## config.mk

```make
export PLATFORM = asap7
export DESIGN_NAME = mips_alu_mc
export DESIGN_NICKNAME = d
export VERILOG_FILES = /design/src/rtl/mips_alu_pkg.sv /design/src/rtl/mips_muldiv_iter.sv /design/src/rtl/mips_alu_mc.sv
export SDC_FILE = /design/constraint.sdc
export NUM_CORES = 1
export LEC_CHECK = 0
export ABC_CLOCK_PERIOD_IN_PS = 1440
export BUFFER_PORTS_ARGS = -buffer_cell BUFx4_ASAP7_75t_R
export CAP_MARGIN = 20
export CELL_PAD_IN_SITES_DETAIL_PLACEMENT = 1
export CELL_PAD_IN_SITES_GLOBAL_PLACEMENT = 2
export CORE_ASPECT_RATIO = 2
export CORE_MARGIN = 1.5
export CORE_UTILIZATION = 41
export CORNER = WC
export CTS_BUF_LIST = BUFx2_ASAP7_75t_R
export DETAILED_ROUTE_END_ITERATION = 7
export GPL_ROUTABILITY_DRIVEN = 0
export PLACE_DENSITY_LB_ADDON = 0.08
export SLEW_MARGIN = 10
export SYNTH_ARGS = -nofsm -noshare
export SYNTH_HDL_FRONTEND = slang
export SYNTH_SLANG_ARGS = --single-unit
```

## constraint.sdc

```tcl
# times in ps, capacitances in fF
create_clock -name clk -period 1440 [get_ports clk]
set_input_delay 72 -clock clk [delete_from_list [all_inputs] [get_ports clk]]
set_output_delay 72 -clock clk [all_outputs]
set_load 1 [all_outputs]
```

## src/rtl/mips_alu_pkg.sv

```systemverilog
`default_nettype none
// ============================================================================
//  Module      : mips_alu_pkg
//  Description : Shared definitions for the multi-cycle MIPS ALU:
//                operation codes, controller state encoding and a helper
//                that identifies the iterative operations.
//  Revision    : 1.0 - initial release
// ============================================================================
package mips_alu_pkg;

    // ALU control codes, compatible with the single-cycle ALU encoding
    localparam int unsigned ALU_AND   = 0;
    localparam int unsigned ALU_OR    = 1;
    localparam int unsigned ALU_ADD   = 2;
    localparam int unsigned ALU_SUB   = 6;
    localparam int unsigned ALU_SLT   = 7;
    localparam int unsigned ALU_SLTU  = 8;
    localparam int unsigned ALU_NOR   = 12;
    localparam int unsigned ALU_MULTU = 13;
    localparam int unsigned ALU_DIVU  = 14;

    typedef enum logic [1:0] {
        IDLE = 2'd0,
        BUSY = 2'd1,
        DONE = 2'd2
    } alu_state_t;

    // True for op codes that use the shared iterative datapath
    function automatic logic is_multicycle(input int unsigned ctl);
        return (ctl == ALU_MULTU) || (ctl == ALU_DIVU);
    endfunction

endpackage
`default_nettype wire

```

## src/rtl/mips_muldiv_iter.sv

```systemverilog
`default_nettype none
// ============================================================================
//  Module      : mips_muldiv_iter
//  Description : Iterative unsigned multiplier (shift-add) and restoring
//                divider sharing one accumulator/shift register pair.
//                One iteration per cycle, exactly WIDTH iterations.
//  Revision    : 1.0 - initial release
//
//  Ports
//    clk, rst_n    clock, asynchronous active-low reset
//    start         load operands and begin an operation
//    mode_div      sampled with start: 1 = divide, 0 = multiply
//    a, b          operands (multiplicand/multiplier or dividend/divisor)
//    done          high during the final iteration cycle
//    hi_nxt        value the high register takes at the end of this cycle
//                  (product high word / remainder once done)
//    lo_nxt        same for the low register (product low word / quotient)
// ============================================================================
module mips_muldiv_iter #(
    parameter int WIDTH = 32
) (
    input  logic             clk,
    input  logic             rst_n,
    input  logic             start,
    input  logic             mode_div,
    input  logic [WIDTH-1:0] a,
    input  logic [WIDTH-1:0] b,
    output logic             done,
    output logic [WIDTH-1:0] hi_nxt,
    output logic [WIDTH-1:0] lo_nxt
);

    localparam int CNT_W = (WIDTH > 2) ? $clog2(WIDTH) : 1;
    localparam logic [CNT_W-1:0] CNT_LAST = CNT_W'(WIDTH - 1);

    logic             busy_q, busy_d;
    logic             div_q, div_d;
    logic [CNT_W-1:0] cnt_q, cnt_d;
    logic [WIDTH-1:0] acc_q, acc_d;   // product high word / partial remainder
    logic [WIDTH-1:0] lo_q, lo_d;     // multiplier bits / dividend-quotient
    logic [WIDTH-1:0] opb_q, opb_d;   // multiplicand / divisor

    logic [WIDTH:0]   mul_sum;
    logic [WIDTH:0]   div_shift;
    logic [WIDTH:0]   div_diff;
    logic             div_fits;
    logic [WIDTH-1:0] step_hi;
    logic [WIDTH-1:0] step_lo;

    always_comb begin
        // Shift-add: add the multiplicand when the current multiplier bit is
        // set, then shift the {acc, lo} pair right by one, carry included.
        mul_sum = {1'b0, acc_q} + (lo_q[0] ? {1'b0, opb_q} : '0);

        // Restoring step: bring the next dividend bit into the remainder and
        // keep the subtraction only if it does not go negative.
        div_shift = {acc_q, lo_q[WIDTH-1]};
        div_diff  = div_shift - {1'b0, opb_q};
        div_fits  = ~div_diff[WIDTH];

        if (div_q) begin
            step_hi = div_fits ? div_diff[WIDTH-1:0] : div_shift[WIDTH-1:0];
            step_lo = {lo_q[WIDTH-2:0], div_fits};
        end else begin
            step_hi = mul_sum[WIDTH:1];
            step_lo = {mul_sum[0], lo_q[WIDTH-1:1]};
        end
    end

    assign done   = busy_q && (cnt_q == CNT_LAST);
    assign hi_nxt = step_hi;
    assign lo_nxt = step_lo;

    always_comb begin
        busy_d = busy_q;
        div_d  = div_q;
        cnt_d  = cnt_q;
        acc_d  = acc_q;
        lo_d   = lo_q;
        opb_d  = opb_q;
        if (start) begin
            busy_d = 1'b1;
            div_d  = mode_div;
            cnt_d  = '0;
            acc_d  = '0;
            lo_d   = a;
            opb_d  = b;
        end else if (busy_q) begin
            acc_d = step_hi;
            lo_d  = step_lo;
            cnt_d = cnt_q + CNT_W'(1);
            if (cnt_q == CNT_LAST) begin
                busy_d = 1'b0;
            end
        end
    end

    always_ff @(posedge clk or negedge rst_n) begin
        if (!rst_n) begin
            busy_q <= 1'b0;
            div_q  <= 1'b0;
            cnt_q  <= '0;
            acc_q  <= '0;
            lo_q   <= '0;
            opb_q  <= '0;
        end else begin
            busy_q <= busy_d;
            div_q  <= div_d;
            cnt_q  <= cnt_d;
            acc_q  <= acc_d;
            lo_q   <= lo_d;
            opb_q  <= opb_d;
        end
    end

endmodule
`default_nettype wire

```

## src/rtl/mips_alu_mc.sv

```systemverilog
`default_nettype none
// ============================================================================
//  Module      : mips_alu_mc
//  Description : Multi-cycle MIPS ALU with valid/ready handshakes. Logic,
//                add/sub, set-less-than ops complete in one cycle; MULTU and
//                DIVU run WIDTH iterations in mips_muldiv_iter.
//  Revision    : 1.0 - initial release
//
//  Ports
//    clk, rst_n           clock, asynchronous active-low reset
//    in_valid/in_ready    operation handshake (in_ready only in IDLE)
//    alu_ctl, a, b        operation code and operands
//    out_valid/out_ready  result handshake
//    result               primary result (LO for mul, quotient for div)
//    hi                   mul high word / div remainder, else 0
//    zero, ovf, div0, bad_op  status flags, valid with out_valid
// ============================================================================
module mips_alu_mc #(
    parameter int WIDTH = 32,
    parameter int CTL_W = 4
) (
    input  logic             clk,
    input  logic             rst_n,
    input  logic             in_valid,
    output logic             in_ready,
    input  logic [CTL_W-1:0] alu_ctl,
    input  logic [WIDTH-1:0] a,
    input  logic [WIDTH-1:0] b,
    output logic             out_valid,
    input  logic             out_ready,
    output logic [WIDTH-1:0] result,
    output logic [WIDTH-1:0] hi,
    output logic             zero,
    output logic             ovf,
    output logic             div0,
    output logic             bad_op
);

    import mips_alu_pkg::*;

    alu_state_t       state_q, state_d;
    logic [WIDTH-1:0] result_q, result_d;
    logic [WIDTH-1:0] hi_q, hi_d;
    logic             zero_q, zero_d;
    logic             ovf_q, ovf_d;
    logic             div0_q, div0_d;
    logic             bad_op_q, bad_op_d;

    logic [31:0]      ctl_ext;
    logic [WIDTH-1:0] sum;
    logic [WIDTH-1:0] diff;
    logic [WIDTH-1:0] sc_result;
    logic [WIDTH-1:0] sc_hi;
    logic             sc_ovf;
    logic             sc_div0;
    logic             sc_bad;
    logic             launch;

    logic             iter_done;
    logic [WIDTH-1:0] iter_hi;
    logic [WIDTH-1:0] iter_lo;

    assign ctl_ext = 32'(alu_ctl);
    assign sum     = a + b;
    assign diff    = a - b;

    // ------------------------------------------------------------------
    // Single-cycle datapath, evaluated on the operands presented at accept
    // ------------------------------------------------------------------
    always_comb begin
        sc_result = '0;
        sc_hi     = '0;
        sc_ovf    = 1'b0;
        sc_div0   = 1'b0;
        sc_bad    = 1'b0;
        case (ctl_ext)
            ALU_AND:  sc_result = a & b;
            ALU_OR:   sc_result = a | b;
            ALU_ADD: begin
                sc_result = sum;
                // same-sign operands producing an opposite-sign sum
                sc_ovf    = (a[WIDTH-1] == b[WIDTH-1]) && (sum[WIDTH-1] != a[WIDTH-1]);
            end
            ALU_SUB: begin
                sc_result = diff;
                // opposite-sign operands where the sign flips away from a
                sc_ovf    = (a[WIDTH-1] != b[WIDTH-1]) && (diff[WIDTH-1] != a[WIDTH-1]);
            end
            ALU_SLT:  sc_result = {{(WIDTH-1){1'b0}}, ($signed(a) < $signed(b))};
            ALU_SLTU: sc_result = {{(WIDTH-1){1'b0}}, (a < b)};
            ALU_NOR:  sc_result = ~(a | b);
            ALU_MULTU: begin
                // produced by the iterative datapath
            end
            ALU_DIVU: begin
                // divide-by-zero short-cuts the iteration with a fixed answer
                if (b == '0) begin
                    sc_result = '1;
                    sc_hi     = a;
                    sc_div0   = 1'b1;
                end
            end
            default:  sc_bad = 1'b1;
        endcase
    end

    assign launch = in_valid && (state_q == IDLE) && is_multicycle(ctl_ext) && !sc_div0;

    mips_muldiv_iter #(
        .WIDTH (WIDTH)
    ) u_iter (
        .clk      (clk),
        .rst_n    (rst_n),
        .start    (launch),
        .mode_div (ctl_ext == ALU_DIVU),
        .a        (a),
        .b        (b),
        .done     (iter_done),
        .hi_nxt   (iter_hi),
        .lo_nxt   (iter_lo)
    );

    // ------------------------------------------------------------------
    // Controller and output registers
    // ------------------------------------------------------------------
    always_comb begin
        state_d  = state_q;
        result_d = result_q;
        hi_d     = hi_q;
        zero_d   = zero_q;
        ovf_d    = ovf_q;
        div0_d   = div0_q;
        bad_op_d = bad_op_q;
        case (state_q)
            IDLE: begin
                if (in_valid) begin
                    if (launch) begin
                        state_d = BUSY;
                    end else begin
                        state_d  = DONE;
                        result_d = sc_result;
                        hi_d     = sc_hi;
                        zero_d   = (sc_result == '0);
                        ovf_d    = sc_ovf;
                        div0_d   = sc_div0;
                        bad_op_d = sc_bad;
                    end
                end
            end
            BUSY: begin
                // capture the final iteration's outputs on the same edge the
                // iterator writes them, so DONE follows WIDTH busy cycles
                if (iter_done) begin
                    state_d  = DONE;
                    result_d = iter_lo;
                    hi_d     = iter_hi;
                    zero_d   = (iter_lo == '0);
                    ovf_d    = 1'b0;
                    div0_d   = 1'b0;
                    bad_op_d = 1'b0;
                end
            end
            DONE: begin
                if (out_ready) begin
                    state_d  = IDLE;
                    zero_d   = 1'b0;
                    ovf_d    = 1'b0;
                    div0_d   = 1'b0;
                    bad_op_d = 1'b0;
                end
            end
            default: state_d = IDLE;
        endcase
    end

    always_ff @(posedge clk or negedge rst_n) begin
        if (!rst_n) begin
            state_q  <= IDLE;
            result_q <= '0;
            hi_q     <= '0;
            zero_q   <= 1'b0;
            ovf_q    <= 1'b0;
            div0_q   <= 1'b0;
            bad_op_q <= 1'b0;
        end else begin
            state_q  <= state_d;
            result_q <= result_d;
            hi_q     <= hi_d;
            zero_q   <= zero_d;
            ovf_q    <= ovf_d;
            div0_q   <= div0_d;
            bad_op_q <= bad_op_d;
        end
    end

    assign in_ready  = (state_q == IDLE);
    assign out_valid = (state_q == DONE);
    assign result    = result_q;
    assign hi        = hi_q;
    assign zero      = zero_q;
    assign ovf       = ovf_q;
    assign div0      = div0_q;
    assign bad_op    = bad_op_q;

endmodule
`default_nettype wire

```

==> results of run 1 <==
[registers in the layout, summed over array words and instances, names as in the netlist]
name           cells
u_iter.opb_q      32
u_iter.div_q       1
u_iter.acc_q      32
u_iter.busy_q      1
bad_op             1
zero               1
u_iter.cnt_q       5
div0               1
ovf                1
state_q            2
result            32
hi                32
u_iter.lo_q       32
[synthesized netlist by cell type (all sizes together)]
library cell	n	area share
AND2	253	0.072
AND3	78	0.022
AND4	36	0.012
AND5	8	0.0030
AO21	254	0.072
AO211	8	0.0061
AO22	18	0.0077
AO221	62	0.029
AO222	1	0.00057
AO31	6	0.0046
AO32	38	0.014
AOI21	59	0.022
AOI211	12	0.0068
AOI22	9	0.0043
AOI221	6	0.0040
BUF	240	0.065
DFFASRHQN	173	0.21
FA	6	0.0040
INV	240	0.035
MAJ	103	0.044
NAND2	126	0.036
NAND3	11	0.0057
NOR2	123	0.035
NOR3	8	0.0042
OA21	97	0.032
OA211	126	0.048
OA22	8	0.0038
OA222	1	0.00057
OA31	5	0.0036
OAI21	30	0.011
OAI22	4	0.0019
OR2	97	0.028
OR3	57	0.016
OR4	37	0.012
OR5	5	0.0019
TIEHI	1	0.00014
XNOR2	168	0.089
XOR2	52	0.027
[worst max-delay path, delay by kind of cell, from the launching register on]
kind            cells  cell delay (ps)
flops               1              206
xor+xnor            1               49
fa+ha+maj           2              178
simple gates        4              206
compound gates      9              431
[cells by family (layout without fill, tap and decap cells)]
family | after synthesis | in the layout
buf+inv | 480 | 599
compound gates | 744 | 744
xor+xnor | 220 | 220
fa+ha+maj | 109 | 109
flops | 173 | 173
other cells | 1 | 173
simple gates | 839 | 839
[cell usage in the layout (no fill, tap or decap), drive strengths merged, types with 5 or more instances in the layout]
cell and instances:
NAND3 11, AND5 8, AO221 62, FA 6, AOI221 6, AND4 36
OR4 37, OR2 97, AO21 254, BUF 345, OA22 8, OA21 97
NAND2 126, OR3 57, TIEHI 173, AOI21 59, OA211 126, DFFASRHQN 173
AOI22 9, AO32 38, XOR2 52, NOR2 123, AOI211 12, AO211 8
OA31 5, INV 252, MAJ 103, AND2 253, AO31 6, OAI21 30
XNOR2 168, AO22 18, OR5 5, AND3 78, NOR3 8
[worst max-delay path by stage]
| stage | endpoint | cells after the start | slack (ps) | from |
|---|---|---|---|---|
| 4_1_cts | hi[28] | 16 | 340 | u_iter.lo_q[0] |
| 3_3_place_gp | hi[28] | 16 | 371 | u_iter.lo_q[0] |
| 2_1_floorplan | hi[28] | 21 | 293 | u_iter.lo_q[0] |
| 3_5_place_dp | hi[28] | 16 | 358 | u_iter.lo_q[0] |
| 5_1_grt | hi[28] | 16 | 310 | u_iter.lo_q[0] |
| 6_report | hi[28] | 16 | 339 | u_iter.lo_q[0] |
[layer usage]
metal	part of all wire	GRT usage	vias up
M1	-	-	9161
M4	0.055	0.01484	184
M5	0.038	0.03735	0
M6	0	0	0
M7	0	0	-
M2	0.33	0.2509	15000
M3	0.57	0.3104	1262
[power breakdown]
group          internal (mW)  switching (mW)
clock network         0.0150          0.0471
logic                  0.490           0.407
registers              0.183          0.0781
total                  0.688           0.533
[through the flow]
stage,util,instances,setup slack [ps]
floorplan,-,2738,292.5
global placement,0.4309,2943,370.9
detailed placement,0.4309,2943,358.2
CTS,0.4479,3103,339.7
global route,0.4516,3141,310.2
finish,0.4516,3141,339.4
[final cells by class]
type | instances | area (um^2) | area share
clock buffers | 17 | 1.239 | 0.003703
clock inverters | 14 | 1.808 | 0.005401
inverters | 240 | 10.66 | 0.03184
multi-input cells | 1912 | 210.9 | 0.6301
flip-flops and latches | 173 | 65.58 | 0.1959
well taps | 284 | 8.281 | 0.02474
tie cells | 173 | 7.567 | 0.02261
repair buffers | 328 | 28.66 | 0.08564
==> results.toml, run 1 <==
[sta]
worstMarginPinSlew_ps = 253.7
finalSetupViolations = 0
rsz0062_at_grt = "false"
max-slew-margin-rel = 0.2072
hold_violations = 0
tns_ps = 0
fmax_mhz = 908.6
fin_crit_sh = 0.7643
drv_slew = 0
timing.hold.ws_ps = 25.18
finalCriticalPeriod_ps = 1101
skew_ps = 17.81

[worst_hold_path]
hp-class = "primary input to register"
hold_path_depth = 4
hold_path_end = "u_iter.opb_q[13]"
hp-start = "b[13]"

[worst_setup_path]
critPathArrivalTime_ps = 1228
cp_common_cell = "AO21x1"
critical_path_class = "register to register"
r2r_slack_ps = 339
reg2reg_depth = 16
slowest_stage = "DFFASRHQNx1"
start_kind = "register"
timing.rr.start = "u_iter.lo_q[0]"
critPathCaptureType = "register"
cpPeakStageDelay_ps = 206
path_cells = "OR3x1 > FAx1 > FAx1 > NOR3x1 > AO221x1 > AO32x1 > AND2x2 > OA211x2 > AO21x1 > AO21x1 > AO21x1 > OR2x2 > XOR2x2 > AO21x1 > AO221x1 > OA21x2"
cp_data_required_time_ps = 1567
crit_fanout = 16
rr_endpoint = "hi[28]"

[routing]
via_count = 25600
drt-initial-drc-count = 539
wirelength_mm = 10.36
routedWlPerCell_um = 3.298
drt-m2-wl_mm = 3.443
wl_m4_um = 570
ant_nets = 0
dr_wl_m3_mm = 5.952
dr.pass1.iters = 4
viasPerCell = 8.152
drc = 0

[finish]
n_fill_cell = 5139
fin_nets = 2923
stdcell_area_um2 = 334.7
antennaDiodeCount = 0
area_growth_pct = 9.028
final_layout_size_suffix_gt1_frac = 0.4459

[die]
die_h_um = 41.70
ios = 142
std_cell_rows = 142
core_area_um2 = 741.2
start_util = 0.4142
dieArea_um2 = 931.9
die_x_um = 22.35

[logic_synthesis]
synthCells = 2566
syn_avg_cell_area_um2 = 0.1196
synth-xor-area-share = 0.1161
ys_seq_area_frac = 0.2136
synth_comb_area_leader = "compound AO/OA/AOI/OAI gates"
synthSimpleGateAreaFrac = 0.2488
synth_compound_area_frac = 0.2741
syn_area_um2 = 307.0
synth.ff_latch_count = 173
yosys_warnings = 1
yosysUniqueCellTypes = 49
yosys.area_share.adder = 0.04801

[pwr]
max-vdd-ir-drop_v = 0.001202
p_leak_nw = 3455
cellPowerDensity_nw_per_um2 = 3658
power.total_mw = 1.224

[clock_tree]
clk_pin_slew_ps = 79
clk_path_buf_depth = 2
cts_tree = "built"
insertion_delay_ps = 158
cts_max_level = 4
postCtsSetupBuffers = 0
hold_buffers = 129
numCtsBuffers = 17
root_buffer = "BUFx2"
numClockSinks = 173

[placement]
dp_hpwl_mm = 7.828
io_buffers = 141
place_area_um2 = 319.4

[global_routing]
grt_usage = 0.1286
grt_pass1_vias = 23670
grt_max_degree = 87
grt_pass1_wl_mm = 14.69
grt_overflow_total = 0

[outcome]
status = "complete, no violations"

[run]
drv_cap = 0
(Power assumes the default switching activity.)
==> run 2, diff against run 1 <==
- ABC_AREA: not set -> 1
- ABC_CLOCK_PERIOD_IN_PS: 1440 -> 1129
- CORE_UTILIZATION: 41 -> 40
- clock period: 1440 -> 1129 ps (I/O delays scaled with it)
==> run 2 against run 1 <==
Area after synthesis increased by 9.6%. Die area rose by 11%. Register-to-register slack got worse by 84 ps. Critical path type unchanged. Sequential share of layout area shrank 2.0 points.
==> results.toml, run 2 <==
[sta]
finalCriticalPeriod_ps = 873.6
skew_ps = 15.28
finalSetupViolations = 0
tns_ps = 0
fin_crit_sh = 0.7738
drv_slew = 0
rsz0062_at_grt = "false"
fmax_mhz = 1145
worstMarginPinSlew_ps = 266.4
hold_violations = 0
worst_slack_ps = 255.4
max-slew-margin-rel = 0.1676

[pwr]
cellPowerDensity_nw_per_um2 = 3718
p_leak_nw = 3950
max-vdd-ir-drop_v = 0.001781
power.total_mw = 1.388

[finish]
area_growth_pct = 10.95
fin_nets = 3544
final_common_cell = "INVx1"
final_layout_size_suffix_gt1_frac = 0.2392
final_util = 0.4474
n_fill_cell = 6031
instances_no_fill = 3780
antennaDiodeCount = 0
final_cell_mix = "INVx1, OAI21x1, NAND2x1"

[logic_synthesis]
syn_area_um2 = 336.4
async_reset_ff_frac = 1.000
syn_avg_cell_area_um2 = 0.1091
synth_top_area_share = 0.1949
yosysTopAreaCell = "DFFASRHQNx1"
synthCells = 3084
yosysUniqueCellTypes = 47
ys_seq_area_frac = 0.1949
ys_top_cells_by_count = "INVx1, OAI21x1, NAND2x1"
yosys_warnings = 1
ys.flop_type = "DFFASRHQNx1"
synth.ff_latch_count = 173
synth_most_common_cell = "INVx1"
synth_area_leaders = "DFFASRHQNx1, OAI21x1, NAND2x1"

[worst_setup_path]
slowest_stage = "DFFASRHQNx1"
crit_buf_inv = 3
r2r_slack_ps = 255
start_kind = "register"
critical_path_class = "register to register"
cpLargestDelayFamily = "compound AO/OA/AOI/OAI gates"
crit_fanout = 11
cp_data_required_time_ps = 1249
critPathCaptureType = "register"
path_cells = "INVx1 > NOR2x1 > FAx1 > INVx1 > AOI22x1 > AOI21x1 > NOR2x1 > OAI21x1 > AOI21x1 > OAI21x1 > AOI21x1 > OAI21x1 > AOI21x1 > BUFx2 > OAI21x1 > NAND3x1 > AOI21x1 > OAI21x1"
reg2reg_depth = 18
cpPeakStageDelay_ps = 123
timing.rr.start = "u_iter.lo_q[31]"
rr_endpoint = "hi[21]"
critPathArrivalTime_ps = 993
crit_cells = 18

[routing]
dr_wl_m3_mm = 7.312
ant_nets = 0
drc = 0
wirelength_mm = 12.51
routedWlPerCell_um = 3.308
wl_m4_um = 621
drt-initial-drc-count = 405
via_count = 28610
viasPerCell = 7.567
dr.pass1.iters = 4
drt-m2-wl_mm = 3.729

[die]
dieArea_um2 = 1035
ios = 142
std_cell_rows = 151
start_util = 0.4032
die_h_um = 44.01
die_x_um = 23.51
core_area_um2 = 834.4

[clock_tree]
insertion_delay_ps = 154
numCtsBuffers = 17
root_buffer = "BUFx2"
cts_max_level = 4
clk_path_buf_depth = 2
cts_tree = "built"
clk_pin_slew_ps = 81
numClockSinks = 173
postCtsSetupBuffers = 0

[worst_hold_path]
hold_path_depth = 5
hp-start = "a[20]"
hold_path_end = "hi[20]"
hp-class = "primary input to register"

[global_routing]
grt_pass1_vias = 27410
grt_pass1_wl_mm = 17.57
grt_max_degree = 76
grt_overflow_total = 0
grt_usage = 0.1420

[placement]
dp_hpwl_mm = 10.37
io_buffers = 141
dpl.cell_count = 3586
place_ws_ps = 263.4

[outcome]
status = "complete, no violations"

[run]
drv_cap = 0
run 2: layout make-up:
cell class	instances	area [um^2]	share of cell area
tie cells	173	7.567	0.02027
clock buffers	19	1.385	0.003711
well taps	302	8.806	0.02359
repair buffers	337	29.16	0.07812
clock inverters	12	1.735	0.004648
multi-input cells	2259	236.6	0.6340
flip-flops and latches	173	65.58	0.1757
inverters	505	22.39	0.06000
run 2: worst max-delay path by stage:
| stage | from | endpoint |
|---|---|---|
| detailed placement | b[3] | hi[20] |
| floorplan | u_iter.lo_q[0] | hi[28] |
| CTS | u_iter.lo_q[31] | hi[21] |
| global placement | u_iter.lo_q[31] | hi[21] |
| finish | u_iter.lo_q[31] | hi[21] |
| global route | u_iter.lo_q[31] | hi[21] |
run 2: stage by stage:
stage,area (um^2),hold slack (ps)
CTS,372.0,2.644
global route,373.3,0.6335
global placement,358.2,81.83
floorplan,344.0,28.20
detailed placement,358.2,83.22
finish,373.3,20.66
run 2: metal layers:
metal,part of all wire,track usage,vias up
M1,-,-,10560
M2,0.30,0.2458,16540
M3,0.58,0.3518,1215
M4,0.050,0.01608,280
M5,0.066,0.06265,4
M6,0,0,4
M7,0.0011,0.001379,-
run 2: cell families (layout without fill, tap and decap cells):
family	Yosys count	in the layout	share of synthesized area
XOR/XNOR	146	146	0.06960
AND/OR/NAND/NOR	1096	1096	0.3005
flip-flops	173	173	0.1949
adder cells (fa/ha/maj)	19	19	0.008711
buffers and inverters	651	873	0.1015
AO/OA/AOI/OAI	998	998	0.3246
other	1	173	0.0001300
run 2: timing repair:
item | 4_1_cts | 5_1_grt
setup endpoints to repair | 0 | 0
hold buffers | 145 | 18
hold endpoints to repair | 173 | 26
run 2: power breakdown:
part	switching, mW	leakage [nW]	internal [mW]
Combinational	0.609	3550	0.438
Clock	0.0578	35.5	0.0188
Sequential	0.0590	364	0.201
run 2: worst min-delay path, stage by stage:
cell and delay [ps]:
BUFx2 25, BUFx4 49, AO21x1 37, NAND2x1 27, OAI21x1 17
==> run 3, diff against run 2 <==
- ABC_AREA: 1 -> 0
- ABC_CLOCK_PERIOD_IN_PS: 1129 -> 850
- CORE_UTILIZATION: 40 -> 41
- clock period: 1129 -> 850 ps (I/O delays scaled with it)
==> run 3 against run 2 <==
Non-clock buffer count grew 195. Largest power group unchanged. Global-route usage shrank 0.62 points. Die area fell by 9.9%. Sequential power increased by 52%. Sequential share of layout area is 1.1 points higher. Core utilization rose by 2.7 points. Critical path type unchanged. Combinational power grew 59%. Critical path depth shrank 1. Power grew 57%. The flow now finishes with violations (setup timing). Clock skew up 4.6 ps. Register-to-register slack lost 270 ps.
==> results.toml, run 3 (synthesized netlist as in run 1, its figures left out) <==
[worst_setup_path]
crit_buf_inv = 1
path_cells = "OR3x1 > FAx1 > FAx1 > BUFx3 > AOI221x1 > AO221x1 > AO32x1 > AND2x2 > OA211x2 > AO21x1 > AO21x1 > AO21x1 > OR2x2 > XOR2x2 > AO21x1 > AO221x1 > OA21x2"
critPathCaptureType = "register"
cpLargestDelayFamily = "compound AO/OA/AOI/OAI gates"
slowest_stage = "DFFASRHQNx1"
cpPeakStageDelay_ps = 118
crit_fanout = 4
critical_path_class = "register to register"
cp_data_required_time_ps = 983
start_kind = "register"
timing.rr.start = "u_iter.lo_q[0]"
critPathArrivalTime_ps = 997
worstSetupStartpoint = "u_iter.lo_q[0]"
cp_common_cell = "AO21x1"

[clock_tree]
cts_max_level = 4
insertion_delay_ps = 164
cts_tree = "built"
numClockSinks = 173
clk_path_buf_depth = 2
root_buffer = "BUFx2"
numCtsBuffers = 17
clk_pin_slew_ps = 94

[placement]
dp_hpwl_mm = 8.471
io_buffers = 141
place_ws_ps = 4.265
dpl.cell_count = 3064
place_area_um2 = 328.8

[routing]
wirelength_mm = 10.83
ant_nets = 0
wl_m4_um = 651
dr_wl_m3_mm = 6.330
dr.pass1.iters = 4
viasPerCell = 7.929
via_count = 26530
drt-initial-drc-count = 502
drc = 0
drt-m2-wl_mm = 3.361
routedWlPerCell_um = 3.237

[die]
ios = 142
core_area_um2 = 741.2
die_h_um = 41.70
dieArea_um2 = 931.9
std_cell_rows = 142
start_util = 0.4142
die_x_um = 22.35

[finish]
final_cell_mix = "BUFx2, AO21x1, AND2x2"
final_layout_size_suffix_gt1_frac = 0.4833
fin_nets = 3127
final_util = 0.4748
antennaDiodeCount = 0
instances_no_fill = 3346
stdcell_area_um2 = 351.9
final_common_cell = "BUFx2"
area_growth_pct = 14.64

[pwr]
cellPowerDensity_nw_per_um2 = 6203
power.total_mw = 2.183
max-vdd-ir-drop_v = 0.002023
p_leak_nw = 3736

[sta]
fmax_mhz = 1157
max-slew-margin-rel = 0.1994
worst_slack_ps = -13.96
skew_ps = 19.92
finalCriticalPeriod_ps = 864.0
drv_slew = 0
timing.hold.ws_ps = 20.65
tns_ps = -18.05
rsz0062_at_grt = "true"
finalSetupViolations = 2
fin_crit_sh = 1.016
hold_violations = 0
worstMarginPinSlew_ps = 256.2

[outcome]
violations = "setup timing"
status = "finished with violations"

[global_routing]
grt_pass1_wl_mm = 15.43
grt_max_degree = 73
busiest_layer = "M3"
m3_usage = 0.3368
grt_usage = 0.1357
m4_usage = 0.01566
m2_usage = 0.2493
grt_overflow_total = 0
grt_pass1_vias = 24800

[run]
drv_cap = 0

[worst_hold_path]
hp-class = "primary input to asynchronous set/reset pin"
==> run 3: worst paths after layout <==
| check | endpoint | slack [ps] | cells past startpoint |
|---|---|---|---|
| hold reg to reg | result[30] | 83 | 1 |
| min in group clk | hi[9] | 25 | 5 |
| setup reg to reg | hi[28] | -14 | 17 |
| hold / removal | u_iter.opb_q[29] | 21 | 6 |
| max in group asynchronous | u_iter.lo_q[13] | 722 | 6 |
| setup / recovery | hi[28] | -14 | 17 |
==> run 3: report_power, final <==
| part | total [mW] | leakage, nW | switching (mW) | internal, mW |
|---|---|---|---|---|
| Sequential | 0.395 | 396 | 0.0845 | 0.310 |
| Combinational | 1.67 | 3290 | 0.770 | 0.897 |
| Clock | 0.118 | 46.1 | 0.0888 | 0.0294 |
| Total | 2.18 | 3740 | 0.943 | 1.24 |
==> run 3: metal layers <==
layer	vias to the layer above	share of wire
M1	9573	-
M2	15400	0.31
M3	1327	0.58
M4	224	0.060
M5	4	0.045
M6	2	0
M7	-	0
==> run 3: layout make-up <==
class	instances	area, um^2
Sequential cell	173	65.58
Fill cell	5330	389.2
Clock inverter	15	3.543
Inverter	240	10.67
Multi-Input combinational cell	1912	210.9
Clock buffer	17	1.239
Tie cell	173	7.567
Tap cell	284	8.281
Timing Repair Buffer	532	44.15
==> run 3: worst reg2reg max path, stage by stage, from the launching register on <==
cell and delay (ps):
DFFASRHQNx1 118, OR3x1 46, FAx1 44, FAx1 46, BUFx3 46, AOI221x1 23
AO221x1 54, AO32x1 53, AND2x2 34, OA211x2 53, AO21x1 41, AO21x1 44
AO21x1 41, OR2x2 38, XOR2x2 50, AO21x1 33, AO221x1 45, OA21x2 33
==> run 3: what timing repair did <==
| item | 4_1_cts | 5_1_grt |
|---|---|---|
| pin swaps | 0 | 13 |
| cloned | 0 | 0 |
| setup buffers | 1 | 10 |
| setup endpoints to repair | 1 | 15 |
| hold endpoints to repair | 204 | 22 |
| hold buffers | 219 | 20 |
